[src/rtl/hazard_ctrl_if.sv]
// hazard_ctrl_if: ID/EX hazard inputs and pipeline control outputs of the hazard unit.
interface hazard_ctrl_if;
   logic [4:0] id_rs, id_rt, ex_rd;
   logic       id_uses_rt, ex_memread, redirect;
   logic       pc_write, ifid_write, ifid_flush, idex_flush, busy;
   modport master (
      output id_rs, id_rt, id_uses_rt, ex_rd, ex_memread, redirect,
      input  pc_write, ifid_write, ifid_flush, idex_flush, busy
   );
   modport slave (
      input  id_rs, id_rt, id_uses_rt, ex_rd, ex_memread, redirect,
      output pc_write, ifid_write, ifid_flush, idex_flush, busy
   );
endinterface

[src/rtl/hazard_ctrl.sv]
// hazard_ctrl: load-use stall and branch/jump flush control with saturating perf counters.
module hazard_ctrl #(
   parameter int FLUSH_CYC = 1,
   parameter int CNT_W     = 16
) (
   input  logic             clk,
   input  logic             rst,
   hazard_ctrl_if.slave     hz,
   output logic [CNT_W-1:0] stall_cnt,
   output logic [CNT_W-1:0] flush_cnt
);
   localparam logic [0:0] RUN    = 1'b0;
   localparam logic [0:0] FLUSH  = 1'b1;
   localparam logic [1:0] RELOAD = 2'(FLUSH_CYC - 1);
   logic [0:0] state, state_nx;
   logic [1:0] fcnt, fcnt_nx;
   logic       lu_hit, stall, flush;
   assign lu_hit = hz.ex_memread && hz.ex_rd != 5'd0 &&
                   (hz.ex_rd == hz.id_rs || (hz.id_uses_rt && hz.ex_rd == hz.id_rt));
   always_comb begin
      flush         = state == FLUSH || hz.redirect;
      stall         = state == RUN && !hz.redirect && lu_hit;
      state_nx      = hz.redirect ? (FLUSH_CYC > 1 ? FLUSH : RUN) :
                      (state == FLUSH && fcnt == 2'd1) ? RUN : state;
      fcnt_nx       = hz.redirect ? RELOAD : state == FLUSH ? fcnt - 2'd1 : fcnt;
      // reset holds the pipeline frozen and bubbled until release
      hz.pc_write   = rst && !stall;
      hz.ifid_write = rst && !stall;
      hz.ifid_flush = !rst || flush;
      hz.idex_flush = !rst || flush || stall;
      hz.busy       = rst && state == FLUSH;
   end
   always_ff @(posedge clk or negedge rst) begin
      if (!rst) begin
         state     <= RUN;
         fcnt      <= 2'd0;
         stall_cnt <= '0;
         flush_cnt <= '0;
      end else begin
         state <= state_nx;
         fcnt  <= fcnt_nx;
         if (stall && !(&stall_cnt)) stall_cnt <= stall_cnt + CNT_W'(1);
         if (flush && !(&flush_cnt)) flush_cnt <= flush_cnt + CNT_W'(1);
      end
   end
endmodule

[src/flat_wrapper.sv]
// flat-port wrapper written by rule: the top's interface ports become plain ports
module hazard_ctrl_flat 
#(
   parameter int FLUSH_CYC = 1,
   parameter int CNT_W     = 16
)
  (clk, rst, stall_cnt, flush_cnt, hz_id_rs, hz_id_rt, hz_id_uses_rt, hz_ex_rd, hz_ex_memread, hz_redirect, hz_pc_write, hz_ifid_write, hz_ifid_flush, hz_idex_flush, hz_busy);
  hazard_ctrl_if hz_i ();
  input  logic clk;
  input  logic rst;
  output logic [CNT_W-1:0] stall_cnt;
  output logic [CNT_W-1:0] flush_cnt;
  input wire logic [$bits(hz_i.id_rs)-1:0] hz_id_rs;
  input wire logic [$bits(hz_i.id_rt)-1:0] hz_id_rt;
  input wire logic [$bits(hz_i.id_uses_rt)-1:0] hz_id_uses_rt;
  input wire logic [$bits(hz_i.ex_rd)-1:0] hz_ex_rd;
  input wire logic [$bits(hz_i.ex_memread)-1:0] hz_ex_memread;
  input wire logic [$bits(hz_i.redirect)-1:0] hz_redirect;
  output wire logic [$bits(hz_i.pc_write)-1:0] hz_pc_write;
  output wire logic [$bits(hz_i.ifid_write)-1:0] hz_ifid_write;
  output wire logic [$bits(hz_i.ifid_flush)-1:0] hz_ifid_flush;
  output wire logic [$bits(hz_i.idex_flush)-1:0] hz_idex_flush;
  output wire logic [$bits(hz_i.busy)-1:0] hz_busy;
  assign hz_i.id_rs = hz_id_rs;
  assign hz_i.id_rt = hz_id_rt;
  assign hz_i.id_uses_rt = hz_id_uses_rt;
  assign hz_i.ex_rd = hz_ex_rd;
  assign hz_i.ex_memread = hz_ex_memread;
  assign hz_i.redirect = hz_redirect;
  assign hz_pc_write = hz_i.pc_write;
  assign hz_ifid_write = hz_i.ifid_write;
  assign hz_ifid_flush = hz_i.ifid_flush;
  assign hz_idex_flush = hz_i.idex_flush;
  assign hz_busy = hz_i.busy;
  hazard_ctrl #(.FLUSH_CYC(FLUSH_CYC), .CNT_W(CNT_W)) u_core (.clk(clk), .rst(rst), .hz(hz_i), .stall_cnt(stall_cnt), .flush_cnt(flush_cnt));
endmodule
[config.mk]
export PLATFORM = asap7
export DESIGN_NAME = hazard_ctrl_flat
export DESIGN_NICKNAME = d
export VERILOG_FILES = /design/src/rtl/hazard_ctrl_if.sv /design/src/rtl/hazard_ctrl.sv /design/src/flat_wrapper.sv
export SDC_FILE = /design/constraint.sdc
export NUM_CORES = 1
export LEC_CHECK = 0
export ABC_AREA = 1
export BUFFER_PORTS_ARGS = -buffer_cell BUFx2_ASAP7_75t_R
export CAP_MARGIN = 0
export CORE_MARGIN = 2
export CORE_UTILIZATION = 60
export CORNER = BC
export CTS_CLUSTER_DIAMETER = 30
export DETAILED_ROUTE_END_ITERATION = 16
export PLACE_DENSITY_LB_ADDON = 0.2
export SLEW_MARGIN = 20
export SYNTH_ARGS = -nofsm -noshare
export SYNTH_HDL_FRONTEND = slang
export SYNTH_SLANG_ARGS = --single-unit
[constraint.sdc]
# times in ps, capacitances in fF
create_clock -name clk -period 410 [get_ports clk]
set_input_delay 20.5 -clock clk [delete_from_list [all_inputs] [get_ports clk]]
set_output_delay 20.5 -clock clk [all_outputs]
set_load 2 [all_outputs]
Yosys cells after proc, flatten, opt, wreduce, memory -nomap -nowiden
Cells that the tools add are included.
{"block": "totals", "in_bits": 20, "output_inout_bits": 37, "word_cells": 39, "ff_bits": 35}
{"block": "classes", "n_bitwise": 1, "addsub": 3, "muxes": 4, "n_reduce_logical": 24, "n_eq_ne": 3}
{"op": "adder 16 x 1 -> 16 bit (second input constant)", "count": 2}
{"op": "AND reduction 16 bit", "count": 2}
{"op": "== test 5 bit", "count": 2}
{"op": "logical AND 1 bit", "count": 10}
{"op": "logical NOT 1 bit", "count": 5}
{"op": "nonzero test 5 bit", "count": 1}
{"op": "logical OR 1 bit", "count": 4}
{"op": "2-to-1 mux 2 bit", "count": 2}
{"op": "nonzero test 2 bit", "count": 2}
{"op": "== test 2 x 1 -> 1 bit (second input constant)", "count": 1}
{"op": "2-to-1 mux 1 bit", "count": 2}
{"op": "subtractor 2 x 1 -> 2 bit (second input constant)", "count": 1}
{"op": "inverter 1 bit", "count": 1}

Longest topological paths before layout
Gate-level depths: netlist of the first run.
{"block": "depth", "depth_word": 7, "mapped_depth": 10}

Worst setup path after synthesis of the first run
OpenSTA, ideal clock, no wires.
{"block": "synth_path", "path_type": "flip-flop to flip-flop", "from": "register u_core.stall_cnt[0]", "to": "register u_core.stall_cnt[10]", "arrival_ps": 197.3, "required_time_ps": 395.0, "setup_ps": 15.0, "path_stages_with_launch": 10, "slack_ps": 197.7, "path_buffers": 1, "cell_sequence": "DFFASRHQNx1 -> NOR2x2 -> NAND2x2 -> NOR2x2 -> NAND2x2 -> NOR2x2 -> NAND3x2 -> NAND2x2 -> BUFx12f -> OAI21x1"}
{"block": "synth_via", "elab_chain_cells": 3}
{"element": "start: declaration", "line": "hazard_ctrl.sv:9", "rtl": "output logic [CNT_W-1:0] stall_cnt,"}
{"element": "start signal: assignment", "line": "hazard_ctrl.sv:42", "rtl": "if (stall && !(&stall_cnt)) stall_cnt <= stall_cnt + CNT_W'(1);"}
{"element": "parallel branches: the longest is 3 deep, another holds adder 16 x 1 -> 16 bit"}
Parallel ways; which one is timed is not known.
A chain may end at the register's enable or synchronous reset.

Worst setup path after layout of the first run
{"block": "layout_path", "from": "register u_core.stall_cnt[0]", "to": "register u_core.stall_cnt[6]"}
The elaborated chain is that of the path after synthesis.

==> flow_summary.json, run 1 <==
{
  "synth_area_leaders": "DFFASRHQNx1, OAI21x1, XOR2x2",
  "dr.pass1.iters": 3,
  "powerDensity_nw_per_um2": 8070,
  "h-tree-depth": 2,
  "via_per_inst": 5.85,
  "syn_inst": 261,
  "start_util": 0.632,
  "crit_path_max_fanout": 13,
  "vias": 2359,
  "synth_top_area_frac": 0.348,
  "grt_usage": 0.0606,
  "cts-buffers-inserted": 5,
  "p_leak_nw": 23.1,
  "setup_ws_ps": 175,
  "outcome": "complete, no violations",
  "cp.required_ps": 433,
  "ys_ff_latch": 32,
  "io_pins": 57,
  "arrival_ps": 258,
  "dpl_worst_slack_ps": 177,
  "post_drt_wl_per_cell_um": 1.60,
  "grt_pass1_wl_mm": 1.09,
  "portBuffers": 55,
  "hpwl_um": 539,
  "synth_top_area_cell": "DFFASRHQNx1",
  "drtIter0Drc": 46,
  "skew_ps": 3.95,
  "ys_warn_count": 1,
  "crit_path_end_kind": "register",
  "avgSynthCellArea_um2": 0.133,
  "worst_pin_slew_ps": 130,
  "placed_cells": 395,
  "syn_area_um2": 34.8,
  "synthDistinctLibCells": 30,
  "core_um2": 55.1,
  "clk_latency_ps": 38,
  "path_cells": "NOR2x2 > NAND2x2 > NOR2x2 > NAND2x2 > NOR2x2 > NAND3x2 > NAND2x2 > OAI21x1",
  "cts.reportedPaths.clkPinSlew_ps": 23,
  "slowest_stage": "DFFASRHQNx1",
  "cts_tree": "done",
  "layout.nets": 369,
  "clock-sinks": 32,
  "syn_to_final_growth_pct": 20.0,
  "dieArea_um2": 135,
  "setup_viol": 0,
  "grt.overflow.total": 0,
  "ant_nets": 0,
  "grt_start_max_net_pins": 35,
  "clock_path_buffers": 2,
  "globalplace.congestion": 0.565,
  "crit_path_max_incr_delay_ps": 63,
  "std_cell_rows": 27,
  "finalSetupTns_ps": 0,
  "peakVddDrop_mv": 1.89,
  "finalCritPeriodShare": 0.574,
  "grtUsagem4": 0.0305,
  "grt_pass1_vias": 2345,
  "die_x_um": 11.6,
  "die_h_um": 11.6,
  "clockRootBuffer": "BUFx2",
  "period_needed_ps": 235,
  "rsz0062_at_grt": "no",
  "hold_violations": 0,
  "ys_seq_area_frac": 0.348,
  "hold_class": "input port to register",
  "slew_headroom": 0.594,
  "critPathTopFamily": "simple AND/OR/NAND/NOR gates",
  "critPathBufInv": 0,
  "grtUsagem3": 0.129,
  "slew_viol_final": 0,
  "wl_um": 645,
  "route.detailed.drc": 0,
  "drv_cap": 0,
  "drive_above_1_share": 0.315,
  "path_class": "register to register",
  "diodes": 0,
  "fmax_mhz": 4250,
  "top_usage_layer": "M3",
  "fin_cells": 403,
  "start_kind": "register",
  "grt_util_m2": 0.118
}
-- tightest hold or removal path: cells and delay by family --
| kind | cells | cell delay (ps) |
|---|---|---|
| AO/OA/AOI/OAI | 1 | 7 |
| buffers and inverters | 1 | 16 |
| AND/OR/NAND/NOR | 1 | 12 |
-- routing by layer --
metal  part of all wire  routed length, um  vias up
M7                    0                  0        -
M5                0.033                 21        0
M6                    0                  0        0
M2                 0.36                232     1269
M4                0.096                 62       35
M3                 0.51                328      118
M1                    -                  -      937
-- synthesized netlist by cell type (all sizes together) --
library cell  instances
INV                  51
NAND2                43
OAI21                37
DFFASRHQN            32
NOR2                 29
XOR2                 21
AO21                  7
AND2                  6
BUF                   6
AOI21                 5
NAND3                 5
AND3                  4
AOI22                 3
NOR3                  3
XNOR2                 3
AND4                  1
OA21                  1
OR4                   1
OR5                   1
TIEHI                 1
TIELO                 1
-- worst paths after layout --
kind | from | end | slack, ps | cells past startpoint
setup / recovery | u_core.stall_cnt[0] | u_core.stall_cnt[6] | 175 | 8
hold / removal | hz_redirect | u_core.flush_cnt[14] | 4 | 3
setup reg to reg | u_core.stall_cnt[0] | u_core.stall_cnt[6] | 175 | 8
hold reg to reg | u_core.flush_cnt[14] | u_core.flush_cnt[14] | 44 | 1
max in group asynchronous | rst | u_core.flush_cnt[10] | 374 | 2
min in group asynchronous | rst | u_core.stall_cnt[8] | 7 | 2
-- cells in the final DEF, fill, tap and decap left out, types with 5 or more instances in the layout --
master / count
INVx1: 48
TIEHIx1: 32
NOR2x1: 26
XOR2x2: 21
AO21x1: 7
NAND2x1: 37
AND2x2: 6
DFFASRHQNx1: 32
BUFx2: 62
AOI21x1: 5
OAI21x1: 37
NAND2x2: 6
-- power by group --
part           total, mW  switching [mW]  leakage (nW)  internal (mW)
clock             0.0761          0.0401         0.489         0.0359
combinational      0.132          0.0679          19.1         0.0638
sequential         0.130          0.0223          3.49          0.107
total              0.337           0.130          23.1          0.207
-- registers in the layout, indices dropped and copies added (netlist names) --
signal            flops
u_core.flush_cnt     16
u_core.stall_cnt     16
-- timing repair --
| item | in CTS | in global routing |
|---|---|---|
| hold buffers | 1 | 0 |
| endpoints found under the hold margin | 1 | 0 |
| resized for setup | 0 | 0 |
| setup buffers | 0 | 0 |
-- logic make-up after synthesis --
kind of cell,count (synthesis),share of synthesized area
simple gates,93,0.279
buf+inv,57,0.0862
compound gates,53,0.174
flops,32,0.348
xor+xnor,24,0.111
other cells,2,0.00251
-- cell type report --
cell class | count | area [um^2]
clock buffer | 7 | 0.671
timing repair buffer | 56 | 4.08
tap | 54 | 1.57
multi-input combinational | 170 | 19.6
tie | 33 | 1.44
inverter | 51 | 2.27
sequential | 32 | 12.1
fill | 310 | 13.3
-- stage by stage --
stage          utilization  instance area [um^2]  hold WS [ps]  total power [mW]
2_1_floorplan            -                  36.2          3.60             0.230
3_3_place_gp         0.745                  41.0          42.7             0.264
4_1_cts              0.758                  41.8          3.97             0.339
6_report             0.758                  41.8          4.16             0.337
5_1_grt              0.758                  41.8          3.03             0.350
3_5_place_dp         0.745                  41.0          43.3             0.265
No activity file was read; power rests on OpenSTA's default activity.
==> inputs of run 2 (changes only) <==
CORE_UTILIZATION = 50   (was 60)
clock period = 210 ps   (was 410 ps; I/O delays follow)
==> flow_summary.json, run 2 (synthesized netlist as in run 1, its figures left out) <==
{
  "final_common_cell": "BUFx2",
  "crit_path_max_fanout": 15,
  "arrival_ps": 237,
  "post_drt_wl_per_cell_um": 1.58,
  "final_cell_mix": "BUFx2, INVx1, NAND2x1, OAI21x1",
  "ant_nets": 0,
  "dpl_worst_slack_ps": 4.08,
  "hold_violations": 0,
  "start_util": 0.520,
  "period_needed_ps": 202,
  "syn_to_final_growth_pct": 26.1,
  "setup_viol": 0,
  "drtIter0Drc": 46,
  "slew_viol_final": 0,
  "hold_class": "input port to async pin",
  "diodes": 0,
  "rsz0062_at_grt": "no",
  "start_kind": "register",
  "layout.nets": 390,
  "rr_worst_depth": 9,
  "clk_latency_ps": 37,
  "hpwl_um": 565,
  "std_cell_rows": 30,
  "power_mw": 0.690,
  "crit_path_end_kind": "register",
  "peakVddDrop_mv": 4.72,
  "reg_top3": "u_core.flush_cnt x16, u_core.stall_cnt x16",
  "route.detailed.drc": 0,
  "dieArea_um2": 152,
  "r2r-end": "u_core.stall_cnt[13]",
  "finalCritPeriodShare": 0.963,
  "grt.overflow.total": 0,
  "drive_above_1_share": 0.354,
  "h-tree-depth": 2,
  "dr.pass1.iters": 4,
  "fillCellCount": 402,
  "powerDensity_nw_per_um2": 15700,
  "path_class": "register to register",
  "clock_path_buffers": 2,
  "core_um2": 66.9,
  "cp.required_ps": 244,
  "setup_ws_ps": 7.75,
  "cts_tree": "done",
  "cts.reportedPaths.clkPinSlew_ps": 21,
  "io_pins": 57,
  "postPlaceCellArea_um2": 42.5,
  "clockRootBuffer": "BUFx2",
  "via_per_inst": 5.74,
  "reg2reg_slack_ps": 8,
  "grt_pass1_vias": 2314,
  "grt_pass1_wl_mm": 1.12,
  "die_x_um": 12.3,
  "outcome": "complete, no violations",
  "p_leak_nw": 25.2,
  "clock-sinks": 32,
  "die_h_um": 12.3,
  "r2r-start": "u_core.stall_cnt[1]",
  "skew_ps": 2.79,
  "portBuffers": 55,
  "fmax_mhz": 4940,
  "finish.instance_area_um2": 43.9,
  "wl_um": 680,
  "globalplace.congestion": 0.549,
  "cts-buffers-inserted": 5,
  "slew_headroom": 0.799,
  "grt_start_max_net_pins": 30,
  "worst_pin_slew_ps": 64.3,
  "vias": 2468,
  "grt_usage": 0.0567,
  "drv_cap": 0
}
[run 2: where the power goes]
part           switching, mW  internal (mW)
registers             0.0299          0.209
clock network         0.0751         0.0747
logic                  0.153          0.148
[run 2: worst max-delay path, stage by stage (launching register included)]
cell and delay (ps):
DFFASRHQNx1 51, NOR2x2 16, NAND2x2 16, NOR2x2 12, BUFx3 19, NAND3x2 17
NOR3x2 12, BUFx6f 20, OAI21x1 17, OAI21x1 10
[run 2: cell type report]
class	instances	area, um^2	area share
multi-input combinational	171	19.8	0.450
sequential	32	12.1	0.276
timing repair buffer	76	5.85	0.133
inverter	51	2.27	0.0518
tap	60	1.75	0.0398
tie	33	1.44	0.0329
clock buffer	7	0.714	0.0163
[run 2: timing repair]
item,in CTS,in global routing
setup buffers,0,2
hold endpoints to repair,5,0
hold buffers,4,0
endpoints found under the setup margin,0,15
gates resized for setup,0,1
[run 2: through the flow]
stage	TNS (ps)	utilization	hold slack (ps)	instances
6_report	0	0.656	7.38	430
5_1_grt	0	0.656	6.04	430
4_1_cts	0	0.651	6.43	427
3_5_place_dp	0	0.636	16.1	416
3_3_place_gp	0	0.636	16.1	416
2_1_floorplan	-3.04	-	-6.40	292
[run 2: worst max path at each step]
stage	start	cells after the start	end	slack [ps]
after global routing	u_core.stall_cnt[1]	9	u_core.stall_cnt[6]	1
after global placement	u_core.stall_cnt[1]	8	u_core.stall_cnt[1]	7
final	u_core.stall_cnt[1]	9	u_core.stall_cnt[13]	8
after detailed placement	u_core.stall_cnt[1]	8	u_core.stall_cnt[2]	4
after floorplan	u_core.stall_cnt[0]	9	u_core.stall_cnt[10]	-0.3
after CTS	u_core.stall_cnt[1]	8	u_core.stall_cnt[9]	1
[run 2: layer usage]
metal / up-vias / wire (um) / global-route usage
M6: 0 / 0 / 0
M3: 124 / 337 / 0.114
M7: - / 0 / 0
M1: 980 / - / -
M5: 0 / 18 / 0.0119
M4: 32 / 77 / 0.0295
M2: 1332 / 246 / 0.120
==> inputs of run 3 (changes only) <==
CORE_UTILIZATION = 26   (was 50)
==> flow_summary.json, run 3 (synthesized netlist as in run 1, its figures left out) <==
{
  "globalplace.congestion": 0.527,
  "drive_above_1_share": 0.364,
  "clock-sinks": 32,
  "utilization": 0.348,
  "rsz0062_at_grt": "no",
  "finalCritPeriodShare": 0.960,
  "dpl_worst_slack_ps": 3.66,
  "worst_pin_slew_ps": 78.9,
  "vias": 2444,
  "ant_nets": 0,
  "core_um2": 130,
  "grt_pass1_vias": 2340,
  "crit_path_end_kind": "register",
  "grt_util_m2": 0.0792,
  "syn_to_final_growth_pct": 30.3,
  "io_pins": 57,
  "top_usage_layer": "M2",
  "finish.instance_area_um2": 45.4,
  "p_leak_nw": 26.3,
  "slowest_stage": "DFFASRHQNx1",
  "reg_top3": "u_core.flush_cnt x16, u_core.stall_cnt x16",
  "period_needed_ps": 202,
  "peakVddDrop_mv": 4.20,
  "path_class": "register to register",
  "skew_ps": 2.31,
  "route.detailed.drc": 0,
  "finalSetupTns_ps": 0,
  "hold_violations": 0,
  "setup_viol": 0,
  "grt.overflow.total": 0,
  "path_cells": "NOR2x1 > NAND2x2 > NOR2x1 > NAND2x1 > NOR2x1 > AND2x2 > NAND2x1 > XOR2x2",
  "slew_headroom": 0.753,
  "critPathBufInv": 0,
  "grt_start_max_net_pins": 33,
  "h-tree-depth": 2,
  "placed_cells": 441,
  "grtUsagem3": 0.0707,
  "hold_class": "input port to async pin",
  "portBuffers": 55,
  "grt_usage": 0.0380,
  "via_per_inst": 5.31,
  "wl_um": 734,
  "fmax_mhz": 4960,
  "dieArea_um2": 243,
  "die_x_um": 15.6,
  "grtUsagem4": 0.0248,
  "grt_pass1_wl_mm": 1.19,
  "clock_path_buffers": 2,
  "clockRootBuffer": "BUFx4",
  "powerDensity_nw_per_um2": 16000,
  "crit_path_max_incr_delay_ps": 50,
  "diodes": 0,
  "cts.reportedPaths.clkPinSlew_ps": 16,
  "final_cell_mix": "BUFx2, INVx1, NAND2x1, OAI21x1",
  "crit_path_max_fanout": 5,
  "setup_ws_ps": 8.49,
  "post_drt_wl_per_cell_um": 1.60,
  "dr.pass1.iters": 4,
  "cts_resized": 0,
  "cp.required_ps": 237,
  "layout.nets": 396,
  "drtIter0Drc": 33,
  "slew_viol_final": 0,
  "hpwl_um": 602,
  "start_util": 0.267,
  "start_kind": "register",
  "crit_top_cell": "NOR2x1",
  "die_h_um": 15.6,
  "fillCellCount": 656,
  "arrival_ps": 229,
  "cts_tree": "done",
  "final_common_cell": "BUFx2",
  "postPlaceCellArea_um2": 43.4,
  "drv_cap": 0,
  "std_cell_rows": 42,
  "fin_cells": 460,
  "cts-buffers-inserted": 5,
  "outcome": "complete, no violations",
  "critPathTopFamily": "simple AND/OR/NAND/NOR gates",
  "clk_latency_ps": 41
}
[run 3: cell types whose count changed in the layout (fill, tap and decap cells not counted), sizes merged]
| cell | change |
|---|---|
| BUF | +7 |
| NAND2 | -1 |
[run 3: through the flow]
step | power [mW] | hold slack, ps
floorplan | 0.450 | -6.40
global placement | 0.547 | 39.3
detailed placement | 0.547 | 38.9
CTS | 0.729 | 5.47
global route | 0.756 | 5.19
finish | 0.726 | 4.18
[run 3: final cells by class]
type                    instances  area (um^2)  area share
tie cells                      33         1.44      0.0318
clock buffers                   7        0.860      0.0190
inverters                      51         2.27      0.0501
well taps                      84         2.45      0.0540
multi-input cells             170         19.6       0.432
repair buffers                 83         6.60       0.146
flip-flops and latches         32         12.1       0.267
[run 3: routing by layer]
layer | share of wire | wire, um
M2 | 0.40 | 296
M3 | 0.44 | 326
M4 | 0.12 | 86
M5 | 0.033 | 24
M6 | 0 | 0
M7 | 0 | 0
[run 3: final timing paths]
kind | from | endpoint | slack (ps) | cells past startpoint
max reg2reg | u_core.flush_cnt[2] | u_core.flush_cnt[11] | 8 | 8
min | rst | u_core.flush_cnt[2] | 4 | 3
max | u_core.flush_cnt[2] | u_core.flush_cnt[11] | 8 | 8
min in group clk | hz_redirect | u_core.flush_cnt[14] | 6 | 4
min reg2reg | u_core.flush_cnt[14] | u_core.flush_cnt[14] | 43 | 1
max in group asynchronous | rst | u_core.flush_cnt[12] | 183 | 3
[run 3: repair_timing]
action,in CTS,in global routing
setup endpoints to repair,0,16
setup buffers,0,10
endpoints found under the hold margin,34,0
hold buffers,2,0
[run 3: where the power goes]
group / switching (mW) / total, mW / internal (mW)
clock: 0.0798 / 0.179 / 0.0996
combinational: 0.156 / 0.309 / 0.153
sequential: 0.0271 / 0.238 / 0.210
total: 0.263 / 0.726 / 0.463
[run 3: worst register-to-register path, stage delays in order, from the launching register on]
cell	delay, ps
DFFASRHQNx1	50
NOR2x1	18
NAND2x2	18
NOR2x1	18
NAND2x1	15
NOR2x1	13
AND2x2	18
NAND2x1	11
XOR2x2	27
